$ cat config.mk
export PLATFORM = asap7
export DESIGN_NAME = pwm_sequencer
export DESIGN_NICKNAME = d
export VERILOG_FILES = /design/src/rtl/pwm_sequencer.sv
export SDC_FILE = /design/constraint.sdc
export NUM_CORES = 1
export LEC_CHECK = 0
export ABC_AREA = 1
export BUFFER_PORTS_ARGS = -buffer_cell BUFx4_ASAP7_75t_R
export CAP_MARGIN = 20
export CORE_MARGIN = 1
export CORE_UTILIZATION = 45
export CORNER = WC
export DETAILED_ROUTE_END_ITERATION = 8
export PLACE_DENSITY = 0.72
export SKIP_CTS_REPAIR_TIMING = 1
export SYNTH_ARGS = -nofsm -noshare
export SYNTH_HDL_FRONTEND = slang
export SYNTH_SLANG_ARGS = --single-unit
$ cat constraint.sdc
# times in ps, capacitances in fF
create_clock -name clk -period 1080 [get_ports clk]
set_clock_uncertainty 10 [all_clocks]
set_input_delay 108 -clock clk [delete_from_list [all_inputs] [get_ports clk]]
set_output_delay 108 -clock clk [all_outputs]
set_load 0.5 [all_outputs]
$ cat src/rtl/pwm_sequencer.sv
// pwm_sequencer: drives 16 output pins from SPI-written configuration.
// A new configuration is staged on a valid/ready handshake and becomes active
// only at a PWM period boundary (or at once from IDLE), so pulses are never cut.
// Optional build macro: PWM_STAGGER_EN, which phase-shifts each PWM channel by
// i*(2^CNT_W/16) counter steps so rising edges are spread across the period.
module pwm_sequencer #(
   parameter int unsigned CLK_DIV = 13,
   parameter int unsigned CNT_W   = 8
) (
   input  logic             clk,
   input  logic             rst_n,
   input  logic             cfg_valid,
   output logic             cfg_ready,
   input  logic [15:0]      cfg_out_en,
   input  logic [15:0]      cfg_pwm_en,
   input  logic [CNT_W-1:0] cfg_duty,
   output logic [15:0]      pwm_out,
   output logic             period_start,
   output logic             busy
);

   localparam int unsigned       PW        = (CLK_DIV > 2) ? $clog2(CLK_DIV) : 1;
   localparam logic [PW-1:0]     PRESC_MAX = PW'(CLK_DIV - 1);
   localparam logic [CNT_W-1:0]  CNT_MAX   = '1;
`ifdef PWM_STAGGER_EN
   localparam int unsigned       STAGGER   = (2 ** CNT_W) / 16;
`endif

   typedef enum logic {IDLE = 1'b0, RUN = 1'b1} state_t;

   state_t             state_q, state_d;
   logic [PW-1:0]      presc_q, presc_d;
   logic [CNT_W-1:0]   cnt_q, cnt_d;
   logic               pending_q, pending_d;
   logic [15:0]        stg_out_en_q, stg_out_en_d;
   logic [15:0]        stg_pwm_en_q, stg_pwm_en_d;
   logic [CNT_W-1:0]   stg_duty_q, stg_duty_d;
   logic [15:0]        act_out_en_q, act_out_en_d;
   logic [15:0]        act_pwm_en_q, act_pwm_en_d;
   logic [CNT_W-1:0]   act_duty_q, act_duty_d;
   logic               period_start_q, period_start_d;
   logic [15:0]        pwm_out_q, pwm_out_d;

   logic               tick;
   logic               boundary;
   logic               accept;
   logic               apply;
   logic [CNT_W-1:0]   phase;

   assign cfg_ready    = !pending_q;
   assign pwm_out      = pwm_out_q;
   assign period_start = period_start_q;
   assign busy         = (state_q == RUN);

   // Handshake, staging/apply, prescaler, counter and state transitions.
   always_comb begin
      tick     = (state_q == RUN) && (presc_q == PRESC_MAX);
      boundary = tick && (cnt_q == CNT_MAX);
      accept   = cfg_valid && !pending_q;
      apply    = pending_q && ((state_q == IDLE) || boundary);

      state_d        = state_q;
      presc_d        = presc_q;
      cnt_d          = cnt_q;
      pending_d      = pending_q;
      stg_out_en_d   = stg_out_en_q;
      stg_pwm_en_d   = stg_pwm_en_q;
      stg_duty_d     = stg_duty_q;
      act_out_en_d   = act_out_en_q;
      act_pwm_en_d   = act_pwm_en_q;
      act_duty_d     = act_duty_q;
      period_start_d = boundary;

      // accept needs pending=0 and apply needs pending=1, so they never collide;
      // an accept on a boundary edge therefore waits for the next boundary.
      if (accept) begin
         stg_out_en_d = cfg_out_en;
         stg_pwm_en_d = cfg_pwm_en;
         stg_duty_d   = cfg_duty;
         pending_d    = 1'b1;
      end
      if (apply) begin
         act_out_en_d = stg_out_en_q;
         act_pwm_en_d = stg_pwm_en_q;
         act_duty_d   = stg_duty_q;
         pending_d    = 1'b0;
      end

      case (state_q)
         IDLE: begin
            presc_d = '0;
            cnt_d   = '0;
            if (act_out_en_q != '0) state_d = RUN;
         end
         RUN: begin
            presc_d = tick ? '0 : presc_q + 1'b1;
            if (tick) cnt_d = cnt_q + 1'b1;
            if (boundary && (act_out_en_d == '0)) begin
               state_d = IDLE;
               presc_d = '0;
               cnt_d   = '0;
            end
         end
         default: state_d = IDLE;
      endcase
   end

   // Per-channel pin drive, computed from the current counter and active config.
   always_comb begin
      pwm_out_d = '0;
      phase     = cnt_q;
      if (state_q == RUN) begin
         for (int unsigned i = 0; i < 16; i++) begin
`ifdef PWM_STAGGER_EN
            phase = cnt_q + CNT_W'(i * STAGGER);
`else
            phase = cnt_q;
`endif
            if (!act_out_en_q[i])            pwm_out_d[i] = 1'b0;
            else if (!act_pwm_en_q[i])       pwm_out_d[i] = 1'b1;
            else if (act_duty_q == CNT_MAX)  pwm_out_d[i] = 1'b1;
            else                             pwm_out_d[i] = (phase < act_duty_q);
         end
      end
   end

   // All state registers, asynchronously cleared.
   always_ff @(posedge clk or negedge rst_n) begin
      if (!rst_n) begin
         state_q        <= IDLE;
         presc_q        <= '0;
         cnt_q          <= '0;
         pending_q      <= 1'b0;
         stg_out_en_q   <= '0;
         stg_pwm_en_q   <= '0;
         stg_duty_q     <= '0;
         act_out_en_q   <= '0;
         act_pwm_en_q   <= '0;
         act_duty_q     <= '0;
         period_start_q <= 1'b0;
         pwm_out_q      <= '0;
      end else begin
         state_q        <= state_d;
         presc_q        <= presc_d;
         cnt_q          <= cnt_d;
         pending_q      <= pending_d;
         stg_out_en_q   <= stg_out_en_d;
         stg_pwm_en_q   <= stg_pwm_en_d;
         stg_duty_q     <= stg_duty_d;
         act_out_en_q   <= act_out_en_d;
         act_pwm_en_q   <= act_pwm_en_d;
         act_duty_q     <= act_duty_d;
         period_start_q <= period_start_d;
         pwm_out_q      <= pwm_out_d;
      end
   end

endmodule

# After elaboration in Yosys (flattened, before gate mapping)

Index checks and enable logic that the tools add are counted.

Register bits after elaboration: 111
Output and inout port bits: 19

$add $sub $neg: 2
Mux-type cells: 46
Reduce and logical (&&, ||, !) cells: 10
Magnitude comparators: 1
Bitwise logic cells: 1
Equality and inequality tests: 4

Operators by type and width:

| cell                                           | number |
|---|---|
| 2-to-1 mux 1 bit                               | 37 |
| 2-to-1 mux 16 bit                              | 2 |
| == test 8 bit (second input constant)          | 2 |
| zero test 16 bit                               | 1 |
| 2-to-1 mux 8 bit                               | 2 |
| case mux 8 bit (2 select lines)                | 1 |
| nonzero test 16 bit                            | 1 |
| adder 8 x 1 -> 8 bit (second input constant)   | 1 |
| less-than comparator 8 bit                     | 1 |
| 2-to-1 mux 4 bit                               | 2 |
| case mux 4 bit (2 select lines)                | 1 |
| logical AND 1 bit                              | 5 |
| adder 4 x 1 -> 4 bit (second input constant)   | 1 |
| == test 4 bit (second input constant)          | 1 |
| != test 3 x 1 -> 1 bit (second input constant) | 1 |
| case mux 1 bit (2 select lines)                | 1 |
| nonzero test 2 bit                             | 1 |
| zero test 1 bit                                | 1 |
| logical OR 1 bit                               | 1 |
| NOT 1 bit                                      | 1 |

# Logic depth before layout (Yosys ltp)

Gate-level depths: netlist of the first run.

Depth after elaboration: 10
Gate-level depth with buffers: 12

# Least setup slack after synthesis of the first run

No wires, ideal clock.

Path type: register to register
Start point: register cnt_q[1]
End point: register state_q, in the netlist busy
Arrival time: 418.6 ps
Clock period less this slack: 465.2 ps
Stages on the path, launching flop included: 12
Library setup time: 36.6 ps
Path buffers: 2
Slack: 614.8 ps
Cell sequence: DFFASRHQNx1 > NOR2x2 > AND2x2 > NAND2x1 > OAI21x1 > NAND2x2 > BUFx12f > BUFx4f > OAI21x1 > NAND2x1 > NOR3x1 > AOI21x1

Longest elaborated chain between the ends: 9

Ends and longest elaborated chain:

| element                             | line | RTL |
|---|---|---|
| from (decl)                         | 33   | `logic [CNT_W-1:0] cnt_q, cnt_d;` |
| from (signal assigned)              | 145  | `cnt_q <= cnt_d;` |
| == test 8 bit (*)                   | 58   | `boundary = tick && (cnt_q == CNT_MAX);` |
| logical AND 1 bit (*)               | 58   |  |
| logical OR 1 bit                    | 60   | `apply = pending_q && ((state_q == IDLE) \|\| boundary);` |
| logical AND 1 bit                   | 60   |  |
| 2-to-1 mux 16 bit                   | 82   | `if (apply) begin` |
| zero test 16 bit                    | 98   | `if (boundary && (act_out_en_d == '0)) begin` |
| logical AND 1 bit (*)               | 98   |  |
| 2-to-1 mux 1 bit (*)                | 98   |  |
| case mux 1 bit (2 select lines) (*) | 89   | `case (state_q)` |
| net state_d                         | 31   | `state_t state_q, state_d;` |
| to (signal assigned)                | 143  | `state_q <= state_d;` |
| to (decl)                           | 31   |  |

Mark *: on every way through the listed nets, which the timed path passes. The rest lies on a longest branch.
A chain may end at the register's enable or synchronous reset.

# Worst setup path after layout of the first run

Start point: register state_q, in the netlist busy
End point: register state_q, in the netlist busy

Longest elaborated chain between the ends: 9
Elaborated cells on any way between the ends: 10
Those cells by class: mux (3); bitwise (1); reduce/logical (6)

Ends and longest elaborated chain:

| element                             | line | RTL |
|---|---|---|
| logical AND 1 bit                   | 57   | `tick = (state_q == RUN) && (presc_q == PRESC_MAX);` |
| logical AND 1 bit                   | 58   |  |
| logical OR 1 bit (*)                | 60   |  |
| logical AND 1 bit (*)               | 60   |  |
| 2-to-1 mux 16 bit (*)               | 82   |  |
| net act_out_en_d[8]                 | 38   | `logic [15:0] act_out_en_q, act_out_en_d;` |
| zero test 16 bit (*)                | 98   |  |
| logical AND 1 bit (*)               | 98   |  |
| 2-to-1 mux 1 bit (*)                | 98   |  |
| case mux 1 bit (2 select lines) (*) | 89   |  |
| net state_d                         | 31   |  |

Marked as above.

==> results by group, run 1 <==
Global routing
  • Largest net degree at the start of global routing: 74
  • Total routing usage reported by global routing: 0.0707
  • Leftover overflow at the end of global routing: 0
  • First-pass GRT wire length: 2050 um
  • Number of global-route vias before repair: 4,377

Critical path
  • FF-to-FF End: busy$_DFF_PN0_
  • Setup slack of the worst register-to-register path: 317 ps
  • CP endpoint: busy$_DFF_PN0_
  • Max FO, Critical Path: 33
  • Crit path required time: 1167 ps
  • Arrival @ worst endpoint: 850 ps
  • Critical Path Source Type: register
  • Critical path origin: busy$_DFF_PN0_
  • Logic depth of the worst register-to-register path: 9
  • Crit path capture type: register
  • RR Startpoint: busy$_DFF_PN0_
  • Category of the most critical setup path: register to register

Routing
  • Count of TritonRoute iterations in the first routing pass: 3
  • Routed wire per std cell: 1.62 um
  • Vias after detailed routing: 4,557
  • Total Wirelength: 1220 um
  • Detailed-route vias per instance: 6.03
  • DRC violation count after routing: 0
  • Remaining number of nets flagged by the antenna check after routing: 0
  • Number of DRC markers after the initial detailed-route iteration: 94

Logic synthesis
  • Synthesized-area fraction occupied by and/or/nand/nor cells: 0.171
  • Count of yosys warnings during synthesis: 1
  • Share of the synthesized area in compound gates (AO/OA/AOI/OAI): 0.182
  • Count of different cell masters after synthesis: 34
  • Syn Inst Count: 496
  • Combinational family with the most area after synthesis: compound AO/OA/AOI/OAI gates
  • Fraction of synthesized cell area in xor and xnor cells: 0.00430
  • Sequential share of the synthesized area: 0.564
  • Flops & latches, synth: 111
  • Adder-Cell Fraction of Synth Area: 0
  • Post-Synthesis Cell Area: 74.6 um2
  • Per-instance average area after synthesis: 0.150 um2

Power and ir drop
  • Power consumption: 0.239 mW
  • Peak ir drop on the vdd network: 0.000849 V
  • Power density normalized to cell area: 2710 mW/mm2
  • Leak: 756 nW

Timing
  • Final period utilization: 0.707
  • Final max-slew violation count: 0
  • Slew Limit Headroom: 0.176
  • Fmax: 1310 MHz
  • Setup repair after global routing missed its margin: false
  • Post-layout min period: 763 ps
  • Final setup violating endpoints: 0
  • Slew of the pin with the lowest slew margin: 264 ps
  • Final hold violations: 0
  • TNS Setup: 0 ps

Layout
  • Layout Cell Area excl Fill: 88.4 um2
  • Number of nets in the final layout: 702
  • Area Overhead vs Synth: 18.5%
  • Share of post-route cells with drive strength above 1: 0.168
  • Most frequent cells in the layout: DFFASRHQNx1, TIEHIx1, INVx1
  • Total inserted antenna cells: 0

Clock network
  • Clock-pin slew of the registers on the worst-case setup and hold paths: 43 ps
  • Maximum number of buffers from clock root to sink: 2
  • CTS tree: built
  • Insertion delay to the later sink of the worst-skew pair: 97 ps
  • Clock buffer count from CTS: 9
  • H-tree depth reported by CTS: 3
  • Root buf cell: BUFx4
  • Sinks on Clock Net: 111

Place
  • Port-buffer cells: 61
  • DP Wirelength: 950 um
  • Placement Cell Area: 86.7 um2
  • GPL Wtd Cong: 0.544

Floorplanning
  • Initial Utilization: 0.459
  • Die Width: 14.9 um
  • Top-level port count: 62
  • Die Footprint: 221 um2
  • Core area: 162 um2
  • Die Y: 14.9 um
  • Row cnt: 47

Flow run
  • Max-Cap Viols: 0

Status
  • Result of the run: finished, final reports clean

Hold path
  • Hold Crit Class: input port to asynchronous set/reset pin
[how the worst min path moves through the flow]
stage	cells past startpoint	to	from	slack, ps
floorplan	0	act_duty_q[0]$_DFFE_PN0P_	rst_n	70
global placement	1	act_out_en_q[3]$_DFF_PN0_	stg_out_en_q[3]$_DFFE_PN0P_	80
detailed placement	1	act_out_en_q[3]$_DFF_PN0_	stg_out_en_q[3]$_DFFE_PN0P_	79
CTS	2	stg_out_en_q[2]$_DFFE_PN0P_	cfg_out_en[2]	31
global route	2	stg_out_en_q[5]$_DFFE_PN0P_	cfg_out_en[5]	26
finish	1	stg_pwm_en_q[0]$_DFFE_PN0P_	rst_n	33
[state kept, by name, indices dropped and copies added, names as in the netlist]
register / count
stg_pwm_en_q: 16
pwm_out: 16
pending_q: 1
act_duty_q: 8
period_start: 1
act_out_en_q: 16
cnt_q: 8
stg_out_en_q: 16
act_pwm_en_q: 16
stg_duty_q: 8
presc_q: 4
busy: 1
[routing by layer]
metal / up-vias / wire length (um) / global-route usage
M1: 1780 / - / -
M2: 2487 / 488 / 0.168
M3: 246 / 572 / 0.133
M4: 44 / 111 / 0.0190
M5: 0 / 49 / 0.0286
M6: 0 / 0 / 0
M7: - / 0 / 0
[cell type report]
type / count / area, um2
clock inverters: 2 / 0.160
tie cells: 111 / 4.86
repair buffers: 65 / 6.55
clock buffers: 12 / 1.50
inverters: 88 / 3.86
multi-input cells: 273 / 26.6
well taps: 94 / 2.74
flip-flops and latches: 111 / 42.1
fillers: 850 / 74.0
[critical path, cell delays in order, from the launching register on]
cell and delay [ps]:
DFFASRHQNx1 149, INVx1 142, OAI21x1 60, NAND2x2 126, BUFx2 137, OAI21x1 43
NOR2x1 26, NAND2x1 20, NOR3x1 20, AOI21x1 16
[cell families after synthesis]
logic type | count (synthesis)
buffers and inverters | 111
and+or+nand+nor | 139
AOI/OAI and AO/OA | 132
DFF | 111
xor gates and xnor gates | 2
other | 1
[cell usage after synthesis]
cell,n,area [um2]
DFFASRHQNx1,111,42.1
INVx1,87,3.81
AO21x1,69,6.04
NOR2x1,59,5.16
OAI21x1,30,3.50
AND3x1,27,2.36
NAND2x1,21,1.84
AOI21x1,19,2.22
BUFx2,18,1.31
AND2x2,10,0.875
OR2x2,8,0.700
OA21x2,5,0.510
AND4x1,3,0.306
AO22x1,3,0.394
BUFx3,3,0.262
AND2x4,2,0.292
NOR3x1,2,0.321
OA22x2,2,0.292
XOR2x2,2,0.321
AND5x1,1,0.117
AO32x1,1,0.117
AOI211x1,1,0.175
AOI221x1,1,0.204
AOI22x1,1,0.146
BUFx12f,1,0.262
BUFx4f,1,0.117
INVx2,1,0.0583
NAND2x2,1,0.146
NAND3x1,1,0.160
NOR2x2,1,0.146
OR3x1,1,0.0875
OR4x1,1,0.102
OR5x1,1,0.117
TIEHIx1,1,0.0437
[stage by stage]
step,hold slack [ps],util,setup slack [ps],instances
floorplan,69.8,-,615,606
global placement,80.3,0.534,343,742
detailed placement,78.7,0.534,321,742
CTS,31.4,0.544,317,756
global route,26.1,0.544,283,756
finish,32.9,0.544,317,756
[where the power goes]
| group | switching [mW] | internal, mW |
|---|---|---|
| Clock | 0.0284 | 0.0210 |
| Combinational | 0.0313 | 0.0333 |
| Sequential | 0.0164 | 0.108 |
| Total | 0.0761 | 0.162 |
No activity file was read; power rests on OpenSTA's default activity.
==> run 2: changes to the inputs <==
--- a/config.mk
+++ b/config.mk
@@ -12,7 +12,7 @@
 export CORE_UTILIZATION = 45
 export CORNER = WC
 export DETAILED_ROUTE_END_ITERATION = 8
-export PLACE_DENSITY = 0.72
+export PLACE_DENSITY = 0.74
 export SKIP_CTS_REPAIR_TIMING = 1
 export SYNTH_ARGS = -nofsm -noshare
 export SYNTH_HDL_FRONTEND = slang
==> constraint.sdc (replaced) <==
# times in ps, capacitances in fF
create_clock -name clk -period 690 [get_ports clk]
set_clock_uncertainty 10 [all_clocks]
set_input_delay 69 -clock clk [delete_from_list [all_inputs] [get_ports clk]]
set_output_delay 69 -clock clk [all_outputs]
set_load 0.5 [all_outputs]
==> run 2 against run 1 <==
  * Via count increased by 3.9%
  * Combinational power increased by 63%
  * Global-route usage increased by 0.37 points
  * Clock power increased by 60%
  * Wire length increased by 5.3%
  * Utilization increased by 1.4 points
  * First-iteration DRC count increased by 33%
  * Maximum frequency increased by 32%
==> results by group, run 2 (synthesized netlist as in run 1, its figures left out) <==
Status
  • Result of the run: finished, final reports clean

Global routing
  • Largest net degree at the start of global routing: 62
  • First-pass GRT wire length: 2160 um
  • Total routing usage reported by global routing: 0.0744
  • Number of global-route vias before repair: 4,466
  • Leftover overflow at the end of global routing: 0

Place
  • Placement Cell Area: 87.0 um2
  • GPL Wtd Cong: 0.558
  • Worst setup slack before clock tree synthesis: 111 ps
  • DP Wirelength: 963 um
  • Port-buffer cells: 61

Power and ir drop
  • Share of total power in the clock network: 0.208
  • Sequential power share: 0.513
  • Switching power as a share of total power: 0.320
  • Power density normalized to cell area: 4200 mW/mm2
  • Net switching power: 0.122 mW
  • Leak: 794 nW
  • Peak ir drop on the vdd network: 0.00127 V
  • Cell internal pwr: 0.258 mW
  • Combinational share of power: 0.279

Floorplanning
  • Top-level port count: 62
  • Core area: 162 um2
  • Die Footprint: 221 um2
  • Initial Utilization: 0.459
  • Row cnt: 47
  • Die Y: 14.9 um
  • Die Width: 14.9 um

Timing
  • Setup repair after global routing missed its margin: false
  • Slew of the pin with the lowest slew margin: 231 ps
  • Post-layout min period: 580 ps
  • Slew Limit Headroom: 0.277
  • Fmax: 1720 MHz
  • Post-route setup slack: 110 ps
  • Final period utilization: 0.840
  • Final hold violations: 0
  • Final max-slew violation count: 0
  • Final setup violating endpoints: 0
  • TNS Setup: 0 ps

Critical path
  • Arrival @ worst endpoint: 640 ps
  • Max FO, Critical Path: 30
  • Category of the most critical setup path: register to register
  • Crit path capture type: register
  • Crit path required time: 750 ps
  • Critical Path Source Type: register

Clock network
  • Sinks on Clock Net: 111
  • Insertion delay to the later sink of the worst-skew pair: 99 ps
  • Maximum number of buffers from clock root to sink: 2
  • Root buf cell: BUFx4
  • H-tree depth reported by CTS: 3
  • Clock buffer count from CTS: 9
  • Clock-pin slew of the registers on the worst-case setup and hold paths: 43 ps
  • CTS tree: built

Layout
  • Total inserted antenna cells: 0
  • Layout Cell Area excl Fill: 90.7 um2
  • Share of post-route cells with drive strength above 1: 0.204
  • Area Overhead vs Synth: 21.7%
  • Most frequent cells in the layout: DFFASRHQNx1, TIEHIx1, INVx1
  • Number of nets in the final layout: 730

Routing
  • Total Wirelength: 1290 um
  • Count of TritonRoute iterations in the first routing pass: 2
  • Wire length on M2: 515 um
  • Number of DRC markers after the initial detailed-route iteration: 125
  • Remaining number of nets flagged by the antenna check after routing: 0
  • Wire length on M3: 620 um
  • Routed length on M4: 97 um
  • DRC violation count after routing: 0
  • Routed wire per std cell: 1.64 um
  • Vias after detailed routing: 4,734
  • Detailed-route vias per instance: 6.02

Flow run
  • Max-Cap Viols: 0

Hold path
  • Hold Crit Class: input port to asynchronous set/reset pin
-- run 2: cell types whose count changed in the layout (fill, tap and decap cells not counted), sizes merged --
cell	change
BUF	+30
-- run 2: area by class of cell --
class	count	area [um2]
tap	94	2.74
tie	111	4.86
clock inverter	2	0.146
multi-input combinational	273	26.6
inverter	88	3.86
timing repair buffer	93	8.79
sequential	111	42.1
clock buffer	14	1.62
fill	827	71.7
-- run 2: critical path, stage by stage, from the launching register on --
cell         delay (ps)
DFFASRHQNx1         121
NOR2x2               32
AND2x2               42
NAND2x1              22
OAI21x1              23
NAND2x2             106
INVx1               130
NOR2x1               30
AO21x1               32
-- run 2: power by group through the flow --
stage / combinational (mW) / clock [mW] / sequential (mW)
final: 0.106 / 0.0790 / 0.195
after global routing: 0.113 / 0.0837 / 0.198
after CTS: 0.103 / 0.0797 / 0.195
after detailed placement: 0.102 / 0 / 0.199
after global placement: 0.100 / 0 / 0.199
after floorplan: 0.0822 / 0 / 0.195
-- run 2: through the flow --
stage | util | cells | total power [mW] | hold slack (ps)
floorplan | - | 606 | 0.277 | 30.8
global placement | 0.536 | 745 | 0.299 | 80.3
detailed placement | 0.536 | 745 | 0.301 | 80.8
CTS | 0.547 | 761 | 0.378 | -15.7
global route | 0.559 | 786 | 0.394 | 6.96
finish | 0.559 | 786 | 0.381 | 4.34
-- run 2: routing by layer --
layer,part of all wire,track usage,vias to the layer above
M7,0,0,-
M6,0,0,0
M5,0.040,0.0299,0
M4,0.075,0.0183,48
M3,0.48,0.140,255
M2,0.40,0.178,2593
M1,-,-,1838
-- run 2: path summary, 6_finish.rpt --
kind	end	slack (ps)	from	cells past startpoint
setup / recovery	act_duty_q[5]$_DFFE_PN0P_	110	cnt_q[0]$_DFFE_PN0P_	8
min in group clk	stg_pwm_en_q[12]$_DFFE_PN0P_	15	cfg_pwm_en[12]	3
setup reg to reg	act_duty_q[5]$_DFFE_PN0P_	110	cnt_q[0]$_DFFE_PN0P_	8
hold / removal	stg_out_en_q[8]$_DFFE_PN0P_	4	rst_n	2
hold reg to reg	act_out_en_q[3]$_DFF_PN0_	74	stg_out_en_q[3]$_DFFE_PN0P_	1
max in group asynchronous	cnt_q[2]$_DFFE_PN0P_	447	rst_n	3
==> run 3: changes to the inputs <==
==> constraint.sdc (replaced) <==
# times in ps, capacitances in fF
create_clock -name clk -period 510 [get_ports clk]
set_clock_uncertainty 10 [all_clocks]
set_input_delay 51 -clock clk [delete_from_list [all_inputs] [get_ports clk]]
set_output_delay 51 -clock clk [all_outputs]
set_load 0.5 [all_outputs]
==> run 3 against run 2 <==
  * Via count grew 4.3%
  * Sequential share of layout area fell by 1.7 points
  * Final cell count grew 6.2%
  * Utilization up 2.2 points
  * Combinational power grew 44%
  * Critical path depth unchanged
  * Wire length up 3.0%
  * Die area unchanged
  * Sequential cell count did not move
  * Critical endpoint is now act_pwm_en_q[9]$_DFFE_PN0P_
==> results by group, run 3 (synthesized netlist as in run 1, its figures left out) <==
Status
  • Result of the run: finished, final reports clean

Timing
  • TNS Setup: 0 ps
  • Final setup violating endpoints: 0
  • Setup repair after global routing missed its margin: false
  • Final period utilization: 0.954
  • Post-route setup slack: 23.7 ps
  • Final max-slew violation count: 0
  • Final hold violations: 0
  • Slew Limit Headroom: 0.405
  • Slew of the pin with the lowest slew margin: 190 ps
  • Fmax: 2060 MHz
  • Post-layout min period: 486 ps

Clock network
  • Clock-pin slew of the registers on the worst-case setup and hold paths: 46 ps
  • Clock buffer count from CTS: 9
  • Insertion delay to the later sink of the worst-skew pair: 99 ps
  • Sinks on Clock Net: 111
  • Maximum number of buffers from clock root to sink: 2
  • CTS tree: built
  • Root buf cell: BUFx4
  • H-tree depth reported by CTS: 3

Global routing
  • Global-route track usage on M2: 0.178
  • Number of global-route vias before repair: 4,431
  • Largest net degree at the start of global routing: 47
  • Busiest grt layer: M2
  • Total routing usage reported by global routing: 0.0732
  • First-pass GRT wire length: 2120 um
  • Leftover overflow at the end of global routing: 0
  • M4 GRT Util: 0.0210
  • Global-route M3 utilization: 0.138

Hold path
  • Number of instances on the worst hold path: 3
  • Beginning of the worst hold path: cfg_out_en[0]
  • End point of the most critical hold path: stg_out_en_q[0]$_DFFE_PN0P_
  • Hold Crit Class: input port to register

Critical path
  • Critical Path Source Type: register
  • Category of the most critical setup path: register to register
  • Cell at the slowest stage of the critical path: DFFASRHQNx1
  • RR Startpoint: presc_q[1]$_DFF_PN0_
  • Cell repeated most along the worst path: AND2x4
  • FF-to-FF End: act_pwm_en_q[9]$_DFFE_PN0P_
  • Crit path capture type: register
  • Cell chain of the critical path: AND2x4, AND2x4, INVx2, OAI21x1, NAND2x2, BUFx6f, BUFx3, AO21x1
  • Setup slack of the worst register-to-register path: 24 ps
  • Delay contributed by the slowest stage of the critical path: 115 ps
  • Crit path required time: 572 ps
  • Crit path buf inv count: 3
  • Arrival @ worst endpoint: 549 ps
  • Max FO, Critical Path: 23
  • Gate family responsible for the most delay along the worst path: buffers and inverters
  • Logic depth of the worst register-to-register path: 8

Routing
  • DRC violation count after routing: 0
  • Number of DRC markers after the initial detailed-route iteration: 80
  • Routed wire per std cell: 1.59 um
  • Count of TritonRoute iterations in the first routing pass: 4
  • Vias after detailed routing: 4,939
  • Total Wirelength: 1320 um
  • Detailed-route vias per instance: 5.91
  • Remaining number of nets flagged by the antenna check after routing: 0

Floorplanning
  • Initial Utilization: 0.459
  • Die Footprint: 221 um2
  • Row cnt: 47
  • Core area: 162 um2
  • Die Y: 14.9 um
  • Die Width: 14.9 um
  • Top-level port count: 62

Layout
  • Share of post-route cells with drive strength above 1: 0.256
  • Final core occ: 0.580
  • Number of nets in the final layout: 779
  • Total inserted antenna cells: 0
  • Area Overhead vs Synth: 26.4%
  • Most frequent cells in the layout: DFFASRHQNx1, TIEHIx1, INVx1

Power and ir drop
  • Power consumption: 0.516 mW
  • Peak ir drop on the vdd network: 0.00153 V
  • Leak: 843 nW
  • Power density normalized to cell area: 5470 mW/mm2

Place
  • GPL Wtd Cong: 0.556
  • DP Wirelength: 986 um
  • Worst setup slack before clock tree synthesis: 28.9 ps
  • Port-buffer cells: 61

Flow run
  • Max-Cap Viols: 0
## run 3: cell types whose count changed in the layout (fill, tap and decap cells not counted), sizes merged
cell and delta:
BUF +47, INV +2
## run 3: per-stage QoR
step | cells | hold slack [ps] | instance area, um2
2_1_floorplan | 606 | 12.8 | 79.4
3_3_place_gp | 756 | 71.6 | 88.0
3_5_place_dp | 756 | 72.6 | 88.0
4_1_cts | 772 | -46.6 | 89.6
5_1_grt | 835 | 0.461 | 94.2
6_report | 835 | 7.06 | 94.2
## run 3: cell type report
class	instances	area (um2)
clock inverter	4	0.350
tie	111	4.86
tap	94	2.74
clock buffer	12	1.27
fill	794	68.2
sequential	111	42.1
multi-input combinational	273	26.6
timing repair buffer	142	12.5
inverter	88	3.86
## run 3: metal layers
| layer | part of all wire | routed length, um |
|---|---|---|
| M5 | 0.035 | 47 |
| M3 | 0.49 | 649 |
| M4 | 0.079 | 105 |
| M2 | 0.39 | 521 |
| M6 | 0 | 0 |
| M7 | 0 | 0 |
## run 3: how the worst max path moves through the flow
stage	cells after the start	endpoint	from	slack, ps
finish	8	act_pwm_en_q[9]$_DFFE_PN0P_	presc_q[1]$_DFF_PN0_	24
global route	10	act_duty_q[6]$_DFFE_PN0P_	cnt_q[4]$_DFFE_PN0P_	2
CTS	9	act_pwm_en_q[2]$_DFFE_PN0P_	presc_q[1]$_DFF_PN0_	26
detailed placement	10	busy$_DFF_PN0_	cnt_q[4]$_DFFE_PN0P_	29
global placement	12	busy$_DFF_PN0_	cnt_q[4]$_DFFE_PN0P_	43
floorplan	11	busy$_DFF_PN0_	cnt_q[1]$_DFFE_PN0P_	45
## run 3: power breakdown
| part | internal, mW | switching [mW] | leakage, nW |
|---|---|---|---|
| clock network | 0.0377 | 0.0634 | 26.6 |
| logic | 0.0796 | 0.0728 | 567 |
| registers | 0.229 | 0.0325 | 249 |
## run 3: worst register-to-register path: cells and delay by family (launching register included)
kind / cells / stage delay [ps]
buffers and inverters: 3 / 138
and+or+nand+nor: 3 / 121
DFF: 1 / 115
AOI/OAI and AO/OA: 2 / 76
